===== src/rtl/multi_cycle_control_if.sv =====
// Purpose: bundles the control unit's memory handshakes and its datapath control outputs.
// Latency: wiring only; it adds no cycles.
// Backpressure: imem_ready and dmem_ready stall the control unit while they are low.
interface multi_cycle_control_if;
    logic [31:0] instr;
    logic        imem_ready;
    logic        dmem_ready;
    logic        pc_write;
    logic        ir_write;
    logic        reg_write;
    logic        mem_read;
    logic        mem_write;
    logic        alu_src_b;
    logic [2:0]  alu_op;
    logic [6:0]  op_code;
    logic [4:0]  shamt;
    logic [31:0] imm_ext;
    logic        illegal;
    logic [2:0]  state;

    // The control unit drives the strobes and decode outputs.
    modport master (
        input  instr, imem_ready, dmem_ready,
        output pc_write, ir_write, reg_write, mem_read, mem_write,
        output alu_src_b, alu_op, op_code, shamt, imm_ext, illegal, state
    );

    // The memory and datapath side supplies the instruction word and the ready signals.
    modport slave (
        output instr, imem_ready, dmem_ready,
        input  pc_write, ir_write, reg_write, mem_read, mem_write,
        input  alu_src_b, alu_op, op_code, shamt, imm_ext, illegal, state
    );
endinterface


===== src/rtl/multi_cycle_control.sv =====
// Purpose: multi-cycle RV32I-subset control FSM (IF/ID/EX/MEM/WB/HALT) with an internal IR and decode.
// Latency: ADDI/SLLI/SLT/SW take 4 cycles and LW takes 5, with both memories ready.
// Backpressure: the FSM holds in IF while imem_ready is low and holds in MEM while dmem_ready is low.
module multi_cycle_control #(
    parameter logic [2:0] RESET_STATE = 3'd0
) (
    input  logic                  CLK,
    input  logic                  Reset,
    multi_cycle_control_if.master bus
);

    typedef enum logic [2:0] {
        S_IF   = 3'd0,
        S_ID   = 3'd1,
        S_EX   = 3'd2,
        S_MEM  = 3'd3,
        S_WB   = 3'd4,
        S_HALT = 3'd5
    } state_t;

    state_t      r_state;
    state_t      w_next;
    logic [31:0] r_ir;
    logic        r_illegal;

    logic        w_pc_write;
    logic        w_ir_write;
    logic        w_reg_write;
    logic        w_mem_read;
    logic        w_mem_write;

    logic [6:0]  w_op;
    logic [2:0]  w_f3;
    logic [6:0]  w_f7;
    logic        w_is_addi;
    logic        w_is_slli;
    logic        w_is_slt;
    logic        w_is_lw;
    logic        w_is_sw;
    logic        w_legal;
    logic [2:0]  w_alu_op;
    logic        w_alu_src_b;
    logic [31:0] w_imm_ext;

    // The register-source fields belong to the datapath's register-file addressing, not to this FSM.
    logic        w_unused_rs1;
    assign w_unused_rs1 = ^r_ir[19:15];

    assign w_op = r_ir[6:0];
    assign w_f3 = r_ir[14:12];
    assign w_f7 = r_ir[31:25];

    // Exact-match decode: an encoding outside this set, including all-zero, is illegal.
    assign w_is_addi = (w_op == 7'b0010011) && (w_f3 == 3'b000);
    assign w_is_slli = (w_op == 7'b0010011) && (w_f3 == 3'b001) && (w_f7 == 7'b0000000);
    assign w_is_slt  = (w_op == 7'b0110011) && (w_f3 == 3'b010) && (w_f7 == 7'b0000000);
    assign w_is_lw   = (w_op == 7'b0000011) && (w_f3 == 3'b010);
    assign w_is_sw   = (w_op == 7'b0100011) && (w_f3 == 3'b010);
    assign w_legal   = w_is_addi | w_is_slli | w_is_slt | w_is_lw | w_is_sw;

    // ALU controls and the immediate depend on the IR alone, so they hold steady from ID through WB.
    always_comb begin
        w_alu_op    = 3'b000;
        w_alu_src_b = 1'b0;
        w_imm_ext   = 32'd0;
        if (w_is_addi || w_is_lw) begin
            w_alu_src_b = 1'b1;
            w_imm_ext   = {{20{r_ir[31]}}, r_ir[31:20]};
        end else if (w_is_slli) begin
            w_alu_op    = 3'b001;
            w_alu_src_b = 1'b1;
            w_imm_ext   = {{20{r_ir[31]}}, r_ir[31:20]};
        end else if (w_is_sw) begin
            w_alu_src_b = 1'b1;
            w_imm_ext   = {{20{r_ir[31]}}, r_ir[31:25], r_ir[11:7]};
        end else if (w_is_slt) begin
            w_alu_op    = 3'b010;
        end
    end

    // Next state and strobes. The strobes are Moore outputs except for the IF fetch strobes, which follow imem_ready.
    always_comb begin
        w_next      = S_IF;
        w_pc_write  = 1'b0;
        w_ir_write  = 1'b0;
        w_reg_write = 1'b0;
        w_mem_read  = 1'b0;
        w_mem_write = 1'b0;
        case (r_state)
            S_IF: begin
                w_pc_write = bus.imem_ready;
                w_ir_write = bus.imem_ready;
                w_next     = bus.imem_ready ? S_ID : S_IF;
            end
            S_ID: begin
                w_next = w_legal ? S_EX : S_HALT;
            end
            S_EX: begin
                w_next = (w_is_lw || w_is_sw) ? S_MEM : S_WB;
            end
            S_MEM: begin
                w_mem_read  = w_is_lw;
                w_mem_write = w_is_sw;
                if (bus.dmem_ready) begin
                    w_next = w_is_lw ? S_WB : S_IF;
                end else begin
                    w_next = S_MEM;
                end
            end
            S_WB: begin
                w_reg_write = 1'b1;
                w_next      = S_IF;
            end
            S_HALT: begin
                w_next = S_HALT;
            end
            // Unused state codes fall back to IF on the next edge.
            default: begin
                w_next = S_IF;
            end
        endcase
    end

    // State, IR and sticky illegal flag. Reset takes priority over everything else.
    always_ff @(posedge CLK) begin
        if (Reset) begin
            r_state   <= state_t'(RESET_STATE);
            r_ir      <= 32'd0;
            r_illegal <= 1'b0;
        end else begin
            r_state <= w_next;
            if (w_ir_write) begin
                r_ir <= bus.instr;
            end
            if ((r_state == S_ID) && !w_legal) begin
                r_illegal <= 1'b1;
            end
        end
    end

    assign bus.pc_write  = w_pc_write;
    assign bus.ir_write  = w_ir_write;
    assign bus.reg_write = w_reg_write;
    assign bus.mem_read  = w_mem_read;
    assign bus.mem_write = w_mem_write;
    assign bus.alu_src_b = w_alu_src_b;
    assign bus.alu_op    = w_alu_op;
    assign bus.op_code   = w_op;
    assign bus.shamt     = r_ir[24:20];
    assign bus.imm_ext   = w_imm_ext;
    assign bus.illegal   = r_illegal;
    assign bus.state     = r_state;

endmodule


===== src/flat_wrapper.sv =====
// flat-port wrapper written by rule: the top's interface ports become plain ports
module multi_cycle_control_flat 
#(
    parameter logic [2:0] RESET_STATE = 3'd0
)
  (CLK, Reset, bus_instr, bus_imem_ready, bus_dmem_ready, bus_pc_write, bus_ir_write, bus_reg_write, bus_mem_read, bus_mem_write, bus_alu_src_b, bus_alu_op, bus_op_code, bus_shamt, bus_imm_ext, bus_illegal, bus_state);
  multi_cycle_control_if bus_i ();
  input  logic CLK;
  input  logic Reset;
  input wire logic [$bits(bus_i.instr)-1:0] bus_instr;
  input wire logic [$bits(bus_i.imem_ready)-1:0] bus_imem_ready;
  input wire logic [$bits(bus_i.dmem_ready)-1:0] bus_dmem_ready;
  output wire logic [$bits(bus_i.pc_write)-1:0] bus_pc_write;
  output wire logic [$bits(bus_i.ir_write)-1:0] bus_ir_write;
  output wire logic [$bits(bus_i.reg_write)-1:0] bus_reg_write;
  output wire logic [$bits(bus_i.mem_read)-1:0] bus_mem_read;
  output wire logic [$bits(bus_i.mem_write)-1:0] bus_mem_write;
  output wire logic [$bits(bus_i.alu_src_b)-1:0] bus_alu_src_b;
  output wire logic [$bits(bus_i.alu_op)-1:0] bus_alu_op;
  output wire logic [$bits(bus_i.op_code)-1:0] bus_op_code;
  output wire logic [$bits(bus_i.shamt)-1:0] bus_shamt;
  output wire logic [$bits(bus_i.imm_ext)-1:0] bus_imm_ext;
  output wire logic [$bits(bus_i.illegal)-1:0] bus_illegal;
  output wire logic [$bits(bus_i.state)-1:0] bus_state;
  assign bus_i.instr = bus_instr;
  assign bus_i.imem_ready = bus_imem_ready;
  assign bus_i.dmem_ready = bus_dmem_ready;
  assign bus_pc_write = bus_i.pc_write;
  assign bus_ir_write = bus_i.ir_write;
  assign bus_reg_write = bus_i.reg_write;
  assign bus_mem_read = bus_i.mem_read;
  assign bus_mem_write = bus_i.mem_write;
  assign bus_alu_src_b = bus_i.alu_src_b;
  assign bus_alu_op = bus_i.alu_op;
  assign bus_op_code = bus_i.op_code;
  assign bus_shamt = bus_i.shamt;
  assign bus_imm_ext = bus_i.imm_ext;
  assign bus_illegal = bus_i.illegal;
  assign bus_state = bus_i.state;
  multi_cycle_control #(.RESET_STATE(RESET_STATE)) u_core (.CLK(CLK), .Reset(Reset), .bus(bus_i));
endmodule

===== config.mk =====
export PLATFORM = ihp-sg13g2
export DESIGN_NAME = multi_cycle_control_flat
export DESIGN_NICKNAME = d
export VERILOG_FILES = /design/src/rtl/multi_cycle_control_if.sv /design/src/rtl/multi_cycle_control.sv /design/src/flat_wrapper.sv
export SDC_FILE = /design/constraint.sdc
export NUM_CORES = 1
export LEC_CHECK = 0
export ABC_AREA = 0
export BUFFER_PORTS_ARGS = -buffer_cell sg13g2_buf_4
export CORE_UTILIZATION = 48
export CTS_BUF_LIST = sg13g2_buf_16
export DETAILED_ROUTE_END_ITERATION = 6
export PLACE_DENSITY = 0.9
export SKIP_CTS_REPAIR_TIMING = 1
export SLEW_MARGIN = 20
export SYNTH_ARGS = -nofsm -noshare
export SYNTH_HDL_FRONTEND = slang
export SYNTH_SLANG_ARGS = --single-unit

===== constraint.sdc =====
create_clock -name CLK -period 1.7 [get_ports CLK]
set_input_delay 0.255 -clock CLK [delete_from_list [all_inputs] [get_ports CLK]]
set_output_delay 0.255 -clock CLK [all_outputs]
set_load 0.005 [all_outputs]

## After elaboration in Yosys (flattened, before gate mapping)

Cells that the tools add are included.

| cells by class | value |
|---|---|
| eq/ne operators | 11 |
| multiplexer cells | 20 |
| reduce and logical (&&, ||, !) cells | 14 |
| bitwise operators | 4 |

Operators by type and width:

| cell | number |
|---|---|
| $mux W32 | 3 |
| $mux W3 | 7 |
| $pmux W3 S5 | 1 |
| $eq A7 B6 Y1 const B | 2 |
| $eq A3 B2 Y1 const B | 3 |
| $logic_and A1 B1 Y1 | 8 |
| $mux W1 | 8 |
| $eq A7 B2 Y1 const B | 1 |
| $eq A7 B5 Y1 const B | 1 |
| $logic_not A7 Y1 | 1 |
| $eq A3 B1 Y1 const B | 2 |
| $eq A3 B3 Y1 const B | 2 |
| $logic_not A3 Y1 | 2 |
| $or A1 B1 Y1 | 4 |
| $logic_or A1 B1 Y1 | 2 |
| $mux W2 | 1 |
| $logic_not A1 Y1 | 1 |

| storage, ports and cells | value |
|---|---|
| output and inout port bits | 57 |
| input port bits | 36 |
| logic and storage cells | 52 |
| register bits after elaboration | 36 |

## Depth between registers and ports, before layout

Gate-level depths: netlist (run 1).

| logic depth | value |
|---|---|
| word-level depth | 9 |
| mapped depth | 8 |
| gate-level depth less buffers | 5 |

## Worst setup path after synthesis (run 1)

OpenSTA, ideal clock, no wires.

| timing | value |
|---|---|
| path type | register to output |
| start | register u_core.r_ir[1] |
| end | output bus_imm_ext[12] |
| arrival time | 1.045 ns |
| buffers on the path | 1 |
| slack | 0.400 ns |
| data required time | 1.445 ns |
| stages on the path, launching flop included | 6 |
| path through | dfrbpq_1 > nor2b_1 > nand3_1 > nor2_1 > and2_1 > buf_1 |

| between the ends | value |
|---|---|
| word-level cells in the longest chain between the ends | 5 |
| elaborated cells on any way between the ends | 12 |
| classes of those cells | eq/ne (3); mux (3); reduce/logical (6) |

Ends and longest elaborated chain:

| element | line | text |
|---|---|---|
| from (decl) | multi_cycle_control.sv:23 | `logic [31:0] r_ir;` |
| from (signal assigned) | multi_cycle_control.sv:133 | `r_ir <= bus.instr;` |
| $eq A7 B6 Y1 / $eq A7 B5 Y1 (equally long branches) | multi_cycle_control.sv:58, multi_cycle_control.sv:54, multi_cycle_control.sv:55 |  |
| $logic_and A1 B1 Y1, on equally long branches | multi_cycle_control.sv:58, multi_cycle_control.sv:55 |  |
| $mux W32 / $logic_and A1 B1 Y1 (equally long branches) | multi_cycle_control.sv:73, multi_cycle_control.sv:55 |  |
| $mux W32 | multi_cycle_control.sv:69 | `end else if (w_is_slli) begin` |
| $mux W32 * | multi_cycle_control.sv:66 | `if (w_is_addi \|\| w_is_lw) begin` |
| to (decl) | flat_wrapper.sv:22 | `output wire logic [$bits(bus_i.imm_ext)-1:0] bus_imm_ext;` |

Every way passes the cells marked *; elsewhere a longest branch is shown, timed or not.

## Worst setup path after layout (run 1)

| timing | value |
|---|---|
| start | register u_core.r_ir[31] |
| end | output bus_imm_ext[2] |

| between the ends | value |
|---|---|
| word-level cells in the longest chain between the ends | 4 |

Ends and longest elaborated chain:

| element | line | text |
|---|---|---|
| $logic_not A7 Y1 | multi_cycle_control.sv:55 | `assign w_is_slli = (w_op == 7'b0010011) && (w_f3 == 3'b001) && (w_f7 == 7'b0000000);` |
| $logic_and A1 B1 Y1 | multi_cycle_control.sv:55 |  |
| $mux W32 | multi_cycle_control.sv:69 |  |
| $mux W32 | multi_cycle_control.sv:66 |  |

No other way between the ends.

==> results.sh, run 1 <==
export IMPL_wl_um=8510
export IMPL_cts_buffers=9
export IMPL_finalSetupViolCount=0
export IMPL_r2r_end="u_core.r_ir[8]"
export IMPL_die_area_um2=13600
export IMPL_synth_area_mux_share=0.00567
export IMPL_worstHoldPathCells=2
export IMPL_syn_inst=237
export IMPL_routabilityCongestion=0.506
export IMPL_clockBufferDepth=2
export IMPL_wire_per_inst_um=24.7
export IMPL_routedLengthmetal2_um=4880
export IMPL_hold_path_class="primary input to flip-flop"
export IMPL_metal3_length_um=3150
export IMPL_metal4WireLength_um=477
export IMPL_hold_viol=0
export IMPL_layout_common_cells="buf_4, nand2_1, a21oi_1"
export IMPL_die_y_um=117
export IMPL_ys_seq_area_frac=0.475
export IMPL_drive_gt1_frac=0.305
export IMPL_min_period_ns=1.60
export IMPL_arrival_ns=1.35
export IMPL_cts_htree_levels=3
export IMPL_rows=21
export IMPL_path_clk_slew_ns=0.02
export IMPL_taps=0
export IMPL_clock_root_buffer="buf_16"
export IMPL_grt_antenna_before_repair=0
export IMPL_power_static_leakage_nw=139
export IMPL_place_area_um2=4520
export IMPL_startpoint="u_core.r_ir[31]"
export IMPL_synth_seq_cells=31
export IMPL_numClockSinks=31
export IMPL_hpwl_um=6490
export IMPL_route_antenna_remaining_nets=0
export IMPL_fin_worst_skew_ns=0.00650
export IMPL_critPathLaunchType="flip-flop"
export IMPL_fmax_ghz=0.623
export IMPL_p_per_area_nw_per_um2=464
export IMPL_route_detailed_drc=0
export IMPL_crit_path_end="bus_imm_ext[2]"
export IMPL_synth_area_um2=3200
export IMPL_synth_cell_types=26
export IMPL_drv_fanout=0
export IMPL_fillCellCount=279
export IMPL_reg2reg_depth=7
export IMPL_ir_worst_vdd_mv=4.16
export IMPL_yosysWarnings=1
export IMPL_numPortBuffers=86
export IMPL_overflow=0
export IMPL_syn_avg_cell_area_um2=13.5
export IMPL_grt_first_pass_wirelength_um=13000
export IMPL_drtIter0Drc=101
export IMPL_status="completed"
export IMPL_start_util=0.497
export IMPL_synth_compound_area_frac=0.131
export IMPL_syn2layout_area_growth_pct=55.7
export IMPL_via_count=1848
export IMPL_report_final_slew_viol_count=0
export IMPL_io_pins=93
export IMPL_cap_viol_max_count=0
export IMPL_crit_type="flip-flop to output port"
export IMPL_die_w_um=117
export IMPL_first_pass_iters=4
export IMPL_r2r_start="u_core.bus.state[0]"
export IMPL_core_area_um2=6440
export IMPL_synth_xor_area_share=0.00454
export IMPL_rrSetupSlack_ns=0.30
export IMPL_final_nets=381
export IMPL_clkLatencyLatePin_ns=0.16
export IMPL_final_area_um2=4980
export IMPL_cts_tree="done"
export IMPL_critPathRequiredTime_ns=1.44
export IMPL_n_antenna_cell=0
export IMPL_tns_ns=0
export IMPL_grt_pass1_vias=1826
export IMPL_track_usage=0.0881
export IMPL_final_common_cell="buf_4"
export IMPL_synth_simple_gate_area_share=0.261
export IMPL_synth_comb_area_leader="simple AND/OR/NAND/NOR gates"
export IMPL_grt_start_max_net_pins=9
export IMPL_avgViaCountPerCell=5.37
export IMPL_critPathMaxFanout=5
export IMPL_end_kind="output port"
export IMPL_slew_headroom=0.910
export IMPL_worstMarginPinSlew_ns=0.225
export IMPL_finalCritPeriodShare=0.944
how the worst min path moves through the flow:
stage	start	to
detailed placement	u_core.r_ir[25]	u_core.r_ir[25]
global route	Reset	u_core.r_ir[5]
finish	Reset	u_core.r_ir[5]
global placement	u_core.r_ir[10]	u_core.r_ir[10]
CTS	Reset	u_core.r_ir[5]
floorplan	u_core.r_ir[25]	u_core.r_ir[25]
synthesized netlist by cell type:
cell type	count	share of area
nor2b_1	5	0.014
tielo	1	0.0023
buf_1	40	0.091
nor3_1	3	0.0085
buf_2	3	0.0085
xnor2_1	1	0.0045
dfrbpq_1	31	0.47
nand3_1	4	0.011
mux2_1	1	0.0057
nor2b_2	1	0.0040
a21oi_1	32	0.091
and2_1	7	0.020
nor2_1	11	0.025
nand2b_1	3	0.0085
or4_2	1	0.0051
or2_1	2	0.0057
o21ai_1	9	0.026
a22oi_1	2	0.0068
tiehi	1	0.0023
inv_2	1	0.0023
nor4_2	1	0.0068
nand2_1	61	0.14
nand4_1	3	0.010
inv_1	10	0.017
nand3b_1	1	0.0040
a21o_1	2	0.0079
power by group:
part	switching [W]	internal [W]	total (W)
registers	0.0000268	0.00105	0.00107
clock network	0.000270	0.000768	0.00104
logic	0.0000988	0.000101	0.000200
total	0.000396	0.00192	0.00231
state kept, by name, indices dropped and copies added (netlist names):
signal	cells
u_core.r_ir	27
u_core.bus.state	3
u_core.bus.illegal	1
critical path: stages (launching register included):
cell,delay [ns]
dfrbpq_1,0.20
nor4_2,0.16
nand4_1,0.11
buf_2,0.12
o21ai_1,0.09
nand3_1,0.23
o21ai_1,0.16
buf_4,0.13
metal layers:
metal   part of all wire  vias up  global-route usage
Metal3              0.37       68               0.113
Metal2              0.57      835               0.260
Metal5                 0        -                   0
Metal1                 -      945                   -
Metal4             0.056        0                   0
metrics by stage:
stage          setup WS, ns  cells  utilization  hold slack (ns)  total power, W
3_5_place_dp          0.145    329        0.702            0.291         0.00127
3_3_place_gp          0.238    329        0.702            0.288         0.00126
4_1_cts             -0.0382    339        0.766            0.241         0.00231
5_1_grt             -0.0218    344        0.774            0.235         0.00238
6_report             0.0958    344        0.774            0.249         0.00231
2_1_floorplan         0.400    267            -            0.278         0.00117
kinds of logic (layout without fill, tap and decap cells):
group                     Yosys count  in the layout
muxes                               1              1
DFF                                31             31
xor gates and xnor gates            1              1
AOI/OAI and AO/OA                  45             45
buffers and inverters              54            131
other                               2             32
and+or+nand+nor                   103            103
area by class of cell:
class                      count  area (um2)  area share
tie                           32         232      0.0466
sequential                    31        1520       0.305
clock inverter                 1        5.44     0.00109
timing repair buffer         110        1470       0.294
multi-input combinational    150        1290       0.259
inverter                      11        61.7      0.0124
clock buffer                   9         408      0.0819
Power figures use the tool's default switching activity.
==> inputs of run 2 (changes only) <==
clock period = 1.5 ns   (was 1.7 ns; I/O delays follow)
==> results.sh, run 2 (same netlist as run 1, synthesis figures left out) <==
export IMPL_cap_viol_max_count=0
export IMPL_numClockSinks=31
export IMPL_die_area_um2=13600
export IMPL_taps=0
export IMPL_p_comb_frac=0.091
export IMPL_overflow=0
export IMPL_cts_tree="done"
export IMPL_top_usage_layer="Metal2"
export IMPL_die_w_um=117
export IMPL_worstHoldPathCells=2
export IMPL_drv_fanout=0
export IMPL_grt_first_pass_wirelength_um=13100
export IMPL_grt_antenna_before_repair=0
export IMPL_rows=21
export IMPL_setup_slack_ns=0.0101
export IMPL_via_count=1964
export IMPL_crit_top_cell="buf_4"
export IMPL_crit_cells=9
export IMPL_critPathBufInv=5
export IMPL_rsz0062_at_grt="true"
export IMPL_final_nets=389
export IMPL_use_metal4=0.00912
export IMPL_metal2_usage=0.265
export IMPL_worstMarginPinSlew_ns=0.210
export IMPL_reg2reg_depth=7
export IMPL_hpwl_um=6640
export IMPL_finalSetupViolCount=0
export IMPL_path_clk_slew_ns=0.02
export IMPL_io_pins=93
export IMPL_finalCritPeriodShare=0.993
export IMPL_critPathMaxFanout=5
export IMPL_pwr_share_clk=0.445
export IMPL_switchingPower_w=0.000454
export IMPL_route_detailed_drc=0
export IMPL_fin_worst_skew_ns=0.00330
export IMPL_arrival_ns=1.26
export IMPL_place_inst=334
export IMPL_hold_viol=0
export IMPL_min_period_ns=1.49
export IMPL_avgViaCountPerCell=5.58
export IMPL_top_register="u_core.r_ir"
export IMPL_pre_cts_ws_ns=0.0859
export IMPL_power_share_switching=0.172
export IMPL_fmax_ghz=0.671
export IMPL_drtIter0Drc=159
export IMPL_crit_slowest_cell="dfrbpq_2"
export IMPL_wl_um=9270
export IMPL_status="completed"
export IMPL_final_cell_count_no_fill=352
export IMPL_final_common_cell="buf_4"
export IMPL_wire_per_inst_um=26.3
export IMPL_clkLatencyLatePin_ns=0.16
export IMPL_largest_reg_flops=27
export IMPL_p_int_w=0.00219
export IMPL_ir_worst_vdd_mv=3.84
export IMPL_grt_start_max_net_pins=9
export IMPL_slew_headroom=0.916
export IMPL_cts_buffers=9
export IMPL_track_usage=0.0901
export IMPL_numPortBuffers=86
export IMPL_sequentialPowerShare=0.464
export IMPL_slowest_delay_ns=0.19
export IMPL_clockBufferDepth=2
export IMPL_hold_path_class="primary input to flip-flop"
export IMPL_layout_common_cells="buf_4, nand2_1, a21oi_1"
export IMPL_routabilityCongestion=0.506
export IMPL_first_pass_iters=4
export IMPL_cp_top_family="buffers and inverters"
export IMPL_worstPathCellList="nor2b_2, nand3_1, buf_4, buf_1, inv_2, nand3_1, buf_4, o21ai_1, buf_4"
export IMPL_grt_pass1_vias=1849
export IMPL_drive_gt1_frac=0.352
export IMPL_p_per_area_nw_per_um2=518
export IMPL_cts_htree_levels=3
export IMPL_report_final_slew_viol_count=0
export IMPL_n_antenna_cell=0
export IMPL_crit_type="flip-flop to output port"
export IMPL_end_kind="output port"
export IMPL_metal3_usage=0.109
export IMPL_route_antenna_remaining_nets=0
export IMPL_syn2layout_area_growth_pct=59.4
export IMPL_tns_ns=0
export IMPL_start_util=0.497
export IMPL_p_total_w=0.00264
export IMPL_power_static_leakage_nw=136
export IMPL_core_area_um2=6440
export IMPL_clock_root_buffer="buf_16"
export IMPL_finalHoldWorstSlack_ns=0.223
export IMPL_die_y_um=117
export IMPL_critPathLaunchType="flip-flop"
export IMPL_critPathRequiredTime_ns=1.27
## run 2: through the flow
stage / instance area [um2] / utilization
2_1_floorplan: 3420 / -
3_3_place_gp: 4560 / 0.708
3_5_place_dp: 4560 / 0.708
4_1_cts: 4970 / 0.772
5_1_grt: 5100 / 0.792
6_report: 5100 / 0.792
## run 2: final timing paths
| check | startpoint | endpoint | slack, ns |
|---|---|---|---|
| worst max-delay path | u_core.r_ir[0] | bus_imm_ext[0] | 0.01 |
| worst min-delay path | Reset | u_core.r_ir[5] | 0.22 |
| worst min register to register | u_core.r_ir[1] | u_core.r_ir[1] | 0.30 |
| worst max register to register | u_core.bus.state[0] | u_core.r_ir[8] | 0.28 |
## run 2: worst reg2reg max path, stage delays in order (launching register included)
cell and delay [ns]:
dfrbpq_1 0.23, nor2_1 0.10, nand3b_1 0.14, inv_1 0.17, buf_8 0.13, buf_2 0.12, nand2_1 0.09, a21oi_1 0.09
## run 2: power groups by stage
stage	clock [W]	sequential, W	combinational, W
after floorplan	0	0.00122	0.000112
final	0.00117	0.00123	0.000241
after detailed placement	0	0.00123	0.000222
after CTS	0.00118	0.00122	0.000228
after global placement	0	0.00122	0.000215
after global routing	0.00122	0.00123	0.000265
## run 2: final cells by class
class / instances / area (um2)
clock buffers: 9 / 408
clock inverters: 1 / 5.44
fillers: 257 / 1340
inverters: 11 / 61.7
multi-input cells: 150 / 1320
flip-flops and latches: 31 / 1530
tie cells: 32 / 232
repair buffers: 118 / 1540
## run 2: metal layers
layer | share of wire | wire (um)
Metal4 | 0.11 | 1060
Metal2 | 0.54 | 4990
Metal5 | 0 | 0
Metal3 | 0.35 | 3220
==> inputs of run 3 (changes only) <==
ABC_AREA = 1   (was 0)
PLACE_DENSITY = 0.91   (was 0.9)
==> results.sh, run 3 <==
export IMPL_drive_gt1_frac=0.340
export IMPL_syn2layout_area_growth_pct=58.3
export IMPL_final_area_um2=5030
export IMPL_rsz0062_at_grt="true"
export IMPL_clock_root_buffer="buf_16"
export IMPL_wl_um=7790
export IMPL_taps=0
export IMPL_wire_per_inst_um=22.5
export IMPL_final_cell_count_no_fill=347
export IMPL_final_common_cell="buf_4"
export IMPL_path_clk_slew_ns=0.02
export IMPL_yosysWarnings=1
export IMPL_report_final_slew_viol_count=0
export IMPL_yosys_area_top_type="dfrbpq_1"
export IMPL_synth_seq_cells=31
export IMPL_place_inst=327
export IMPL_top_register="u_core.r_ir"
export IMPL_drv_fanout=0
export IMPL_critPathLaunchType="flip-flop"
export IMPL_hold_path_startpoint="Reset"
export IMPL_avgViaCountPerCell=4.95
export IMPL_critPathRequiredTime_ns=1.27
export IMPL_r2r_start="u_core.r_ir[3]"
export IMPL_regArea_um2=1520
export IMPL_cts_htree_levels=3
export IMPL_drtIter0Drc=94
export IMPL_status="completed"
export IMPL_start_util=0.494
export IMPL_rows=21
export IMPL_cap_viol_max_count=0
export IMPL_p_per_area_nw_per_um2=557
export IMPL_synthTopCellsByCount="buf_1, inv_1, o21ai_1, a21oi_1, dfrbpq_1"
export IMPL_startpoint="u_core.r_ir[3]"
export IMPL_die_area_um2=13500
export IMPL_synth_flop_cell="dfrbpq_1"
export IMPL_synth_cell_types=25
export IMPL_final_nets=384
export IMPL_synth_area_leaders="dfrbpq_1, o21ai_1, buf_1"
export IMPL_multiInputGateArea_um2=1090
export IMPL_cts_tree="done"
export IMPL_syn_avg_cell_area_um2=13.5
export IMPL_die_y_um=116
export IMPL_critPathMaxFanout=8
export IMPL_cts_buffers=9
export IMPL_fin_worst_skew_ns=0.00647
export IMPL_ys_seq_area_frac=0.478
export IMPL_p_total_w=0.00280
export IMPL_grt_start_max_net_pins=9
export IMPL_route_detailed_drc=0
export IMPL_grt_first_pass_wirelength_um=11500
export IMPL_place_area_um2=4450
export IMPL_io_pins=93
export IMPL_hold_viol=0
export IMPL_post_route_util=0.781
export IMPL_ir_worst_vdd_mv=3.93
export IMPL_end_kind="output port"
export IMPL_grt_pass1_vias=1679
export IMPL_track_usage=0.0787
export IMPL_finalSetupViolCount=0
export IMPL_largest_reg_flops=27
export IMPL_layout_common_cells="buf_4, inv_1, o21ai_1"
export IMPL_core_area_um2=6440
export IMPL_synth_most_common_cell="buf_1"
export IMPL_worstMarginPinSlew_ns=0.225
export IMPL_grt_antenna_before_repair=0
export IMPL_fmax_ghz=0.688
export IMPL_first_pass_iters=4
export IMPL_min_period_ns=1.45
export IMPL_synth_area_um2=3180
export IMPL_hold_path_class="primary input to flip-flop"
export IMPL_power_static_leakage_nw=141
export IMPL_slew_headroom=0.910
export IMPL_route_antenna_remaining_nets=0
export IMPL_routabilityCongestion=0.534
export IMPL_synth_top_area_frac=0.478
export IMPL_clkLatencyLatePin_ns=0.16
export IMPL_n_antenna_cell=0
export IMPL_clockBufferDepth=2
export IMPL_arrival_ns=1.23
export IMPL_fillCellCount=266
export IMPL_hpwl_um=6220
export IMPL_overflow=0
export IMPL_via_count=1719
export IMPL_numPortBuffers=86
export IMPL_die_w_um=116
export IMPL_numClockSinks=31
export IMPL_finalCritPeriodShare=0.969
export IMPL_crit_type="flip-flop to output port"
export IMPL_syn_inst=236
[run 3: cell types whose count changed after synthesis, sizes merged, moves of 3 or more]
cell and delta:
nand2 -46, nor2b -3, and2 -6, nor3 +6
nand2b -3, o21ai +25, nand3 +3, inv +28
nor2 +5
[run 3: report_power, final]
part	switching, W	internal [W]
Clock	0.000300	0.000871
Combinational	0.000173	0.000164
Sequential	0.0000413	0.00125
Total	0.000514	0.00229
[run 3: kinds of logic (layout without fill, tap and decap cells)]
kind of cell / Yosys count / in the layout / synth area share
and+or+nand+nor: 54 / 54 / 0.151
DFF: 31 / 31 / 0.478
AOI/OAI and AO/OA: 67 / 67 / 0.192
buffers and inverters: 82 / 163 / 0.175
other: 2 / 32 / 0.00457
[run 3: path summary, 6_finish.rpt]
kind	endpoint	slack [ns]	cells after the start
setup / recovery	bus_imm_ext[22]	0.05	9
hold / removal	u_core.bus.illegal	0.19	2
setup reg to reg	u_core.bus.state[2]	0.31	10
hold reg to reg	u_core.r_ir[9]	0.29	2
[run 3: layout make-up]
cell class	instances	area share
Clock buffer	9	0.0811
Clock inverter	1	0.00108
Inverter	39	0.0447
Multi-Input combinational cell	121	0.217
Sequential cell	31	0.303
Tie cell	32	0.0462
Timing Repair Buffer	114	0.307
[run 3: routing by layer]
| layer | vias up | GRT usage | routed length (um) |
|---|---|---|---|
| Metal5 | - | 0 | 0 |
| Metal1 | 933 | - | - |
| Metal4 | 0 | 0.00526 | 252 |
| Metal3 | 35 | 0.103 | 2950 |
| Metal2 | 751 | 0.223 | 4590 |
[run 3: worst max-delay path: stages (launching register included)]
cell      delay, ns
dfrbpq_2       0.19
inv_4          0.02
nor2b_2        0.10
nand3_1        0.07
buf_4          0.10
nor3_2         0.12
nor2b_2        0.07
nor2_2         0.17
buf_8          0.14
buf_4          0.09
[run 3: stage by stage]
step | TNS (ns) | hold WS (ns) | setup WS (ns)
2_1_floorplan | 0 | 0.271 | 0.132
3_3_place_gp | 0 | 0.283 | 0.126
3_5_place_dp | 0 | 0.287 | 0.0184
4_1_cts | -2.82 | 0.184 | -0.170
5_1_grt | -1.72 | 0.172 | -0.0783
6_report | 0 | 0.190 | 0.0472
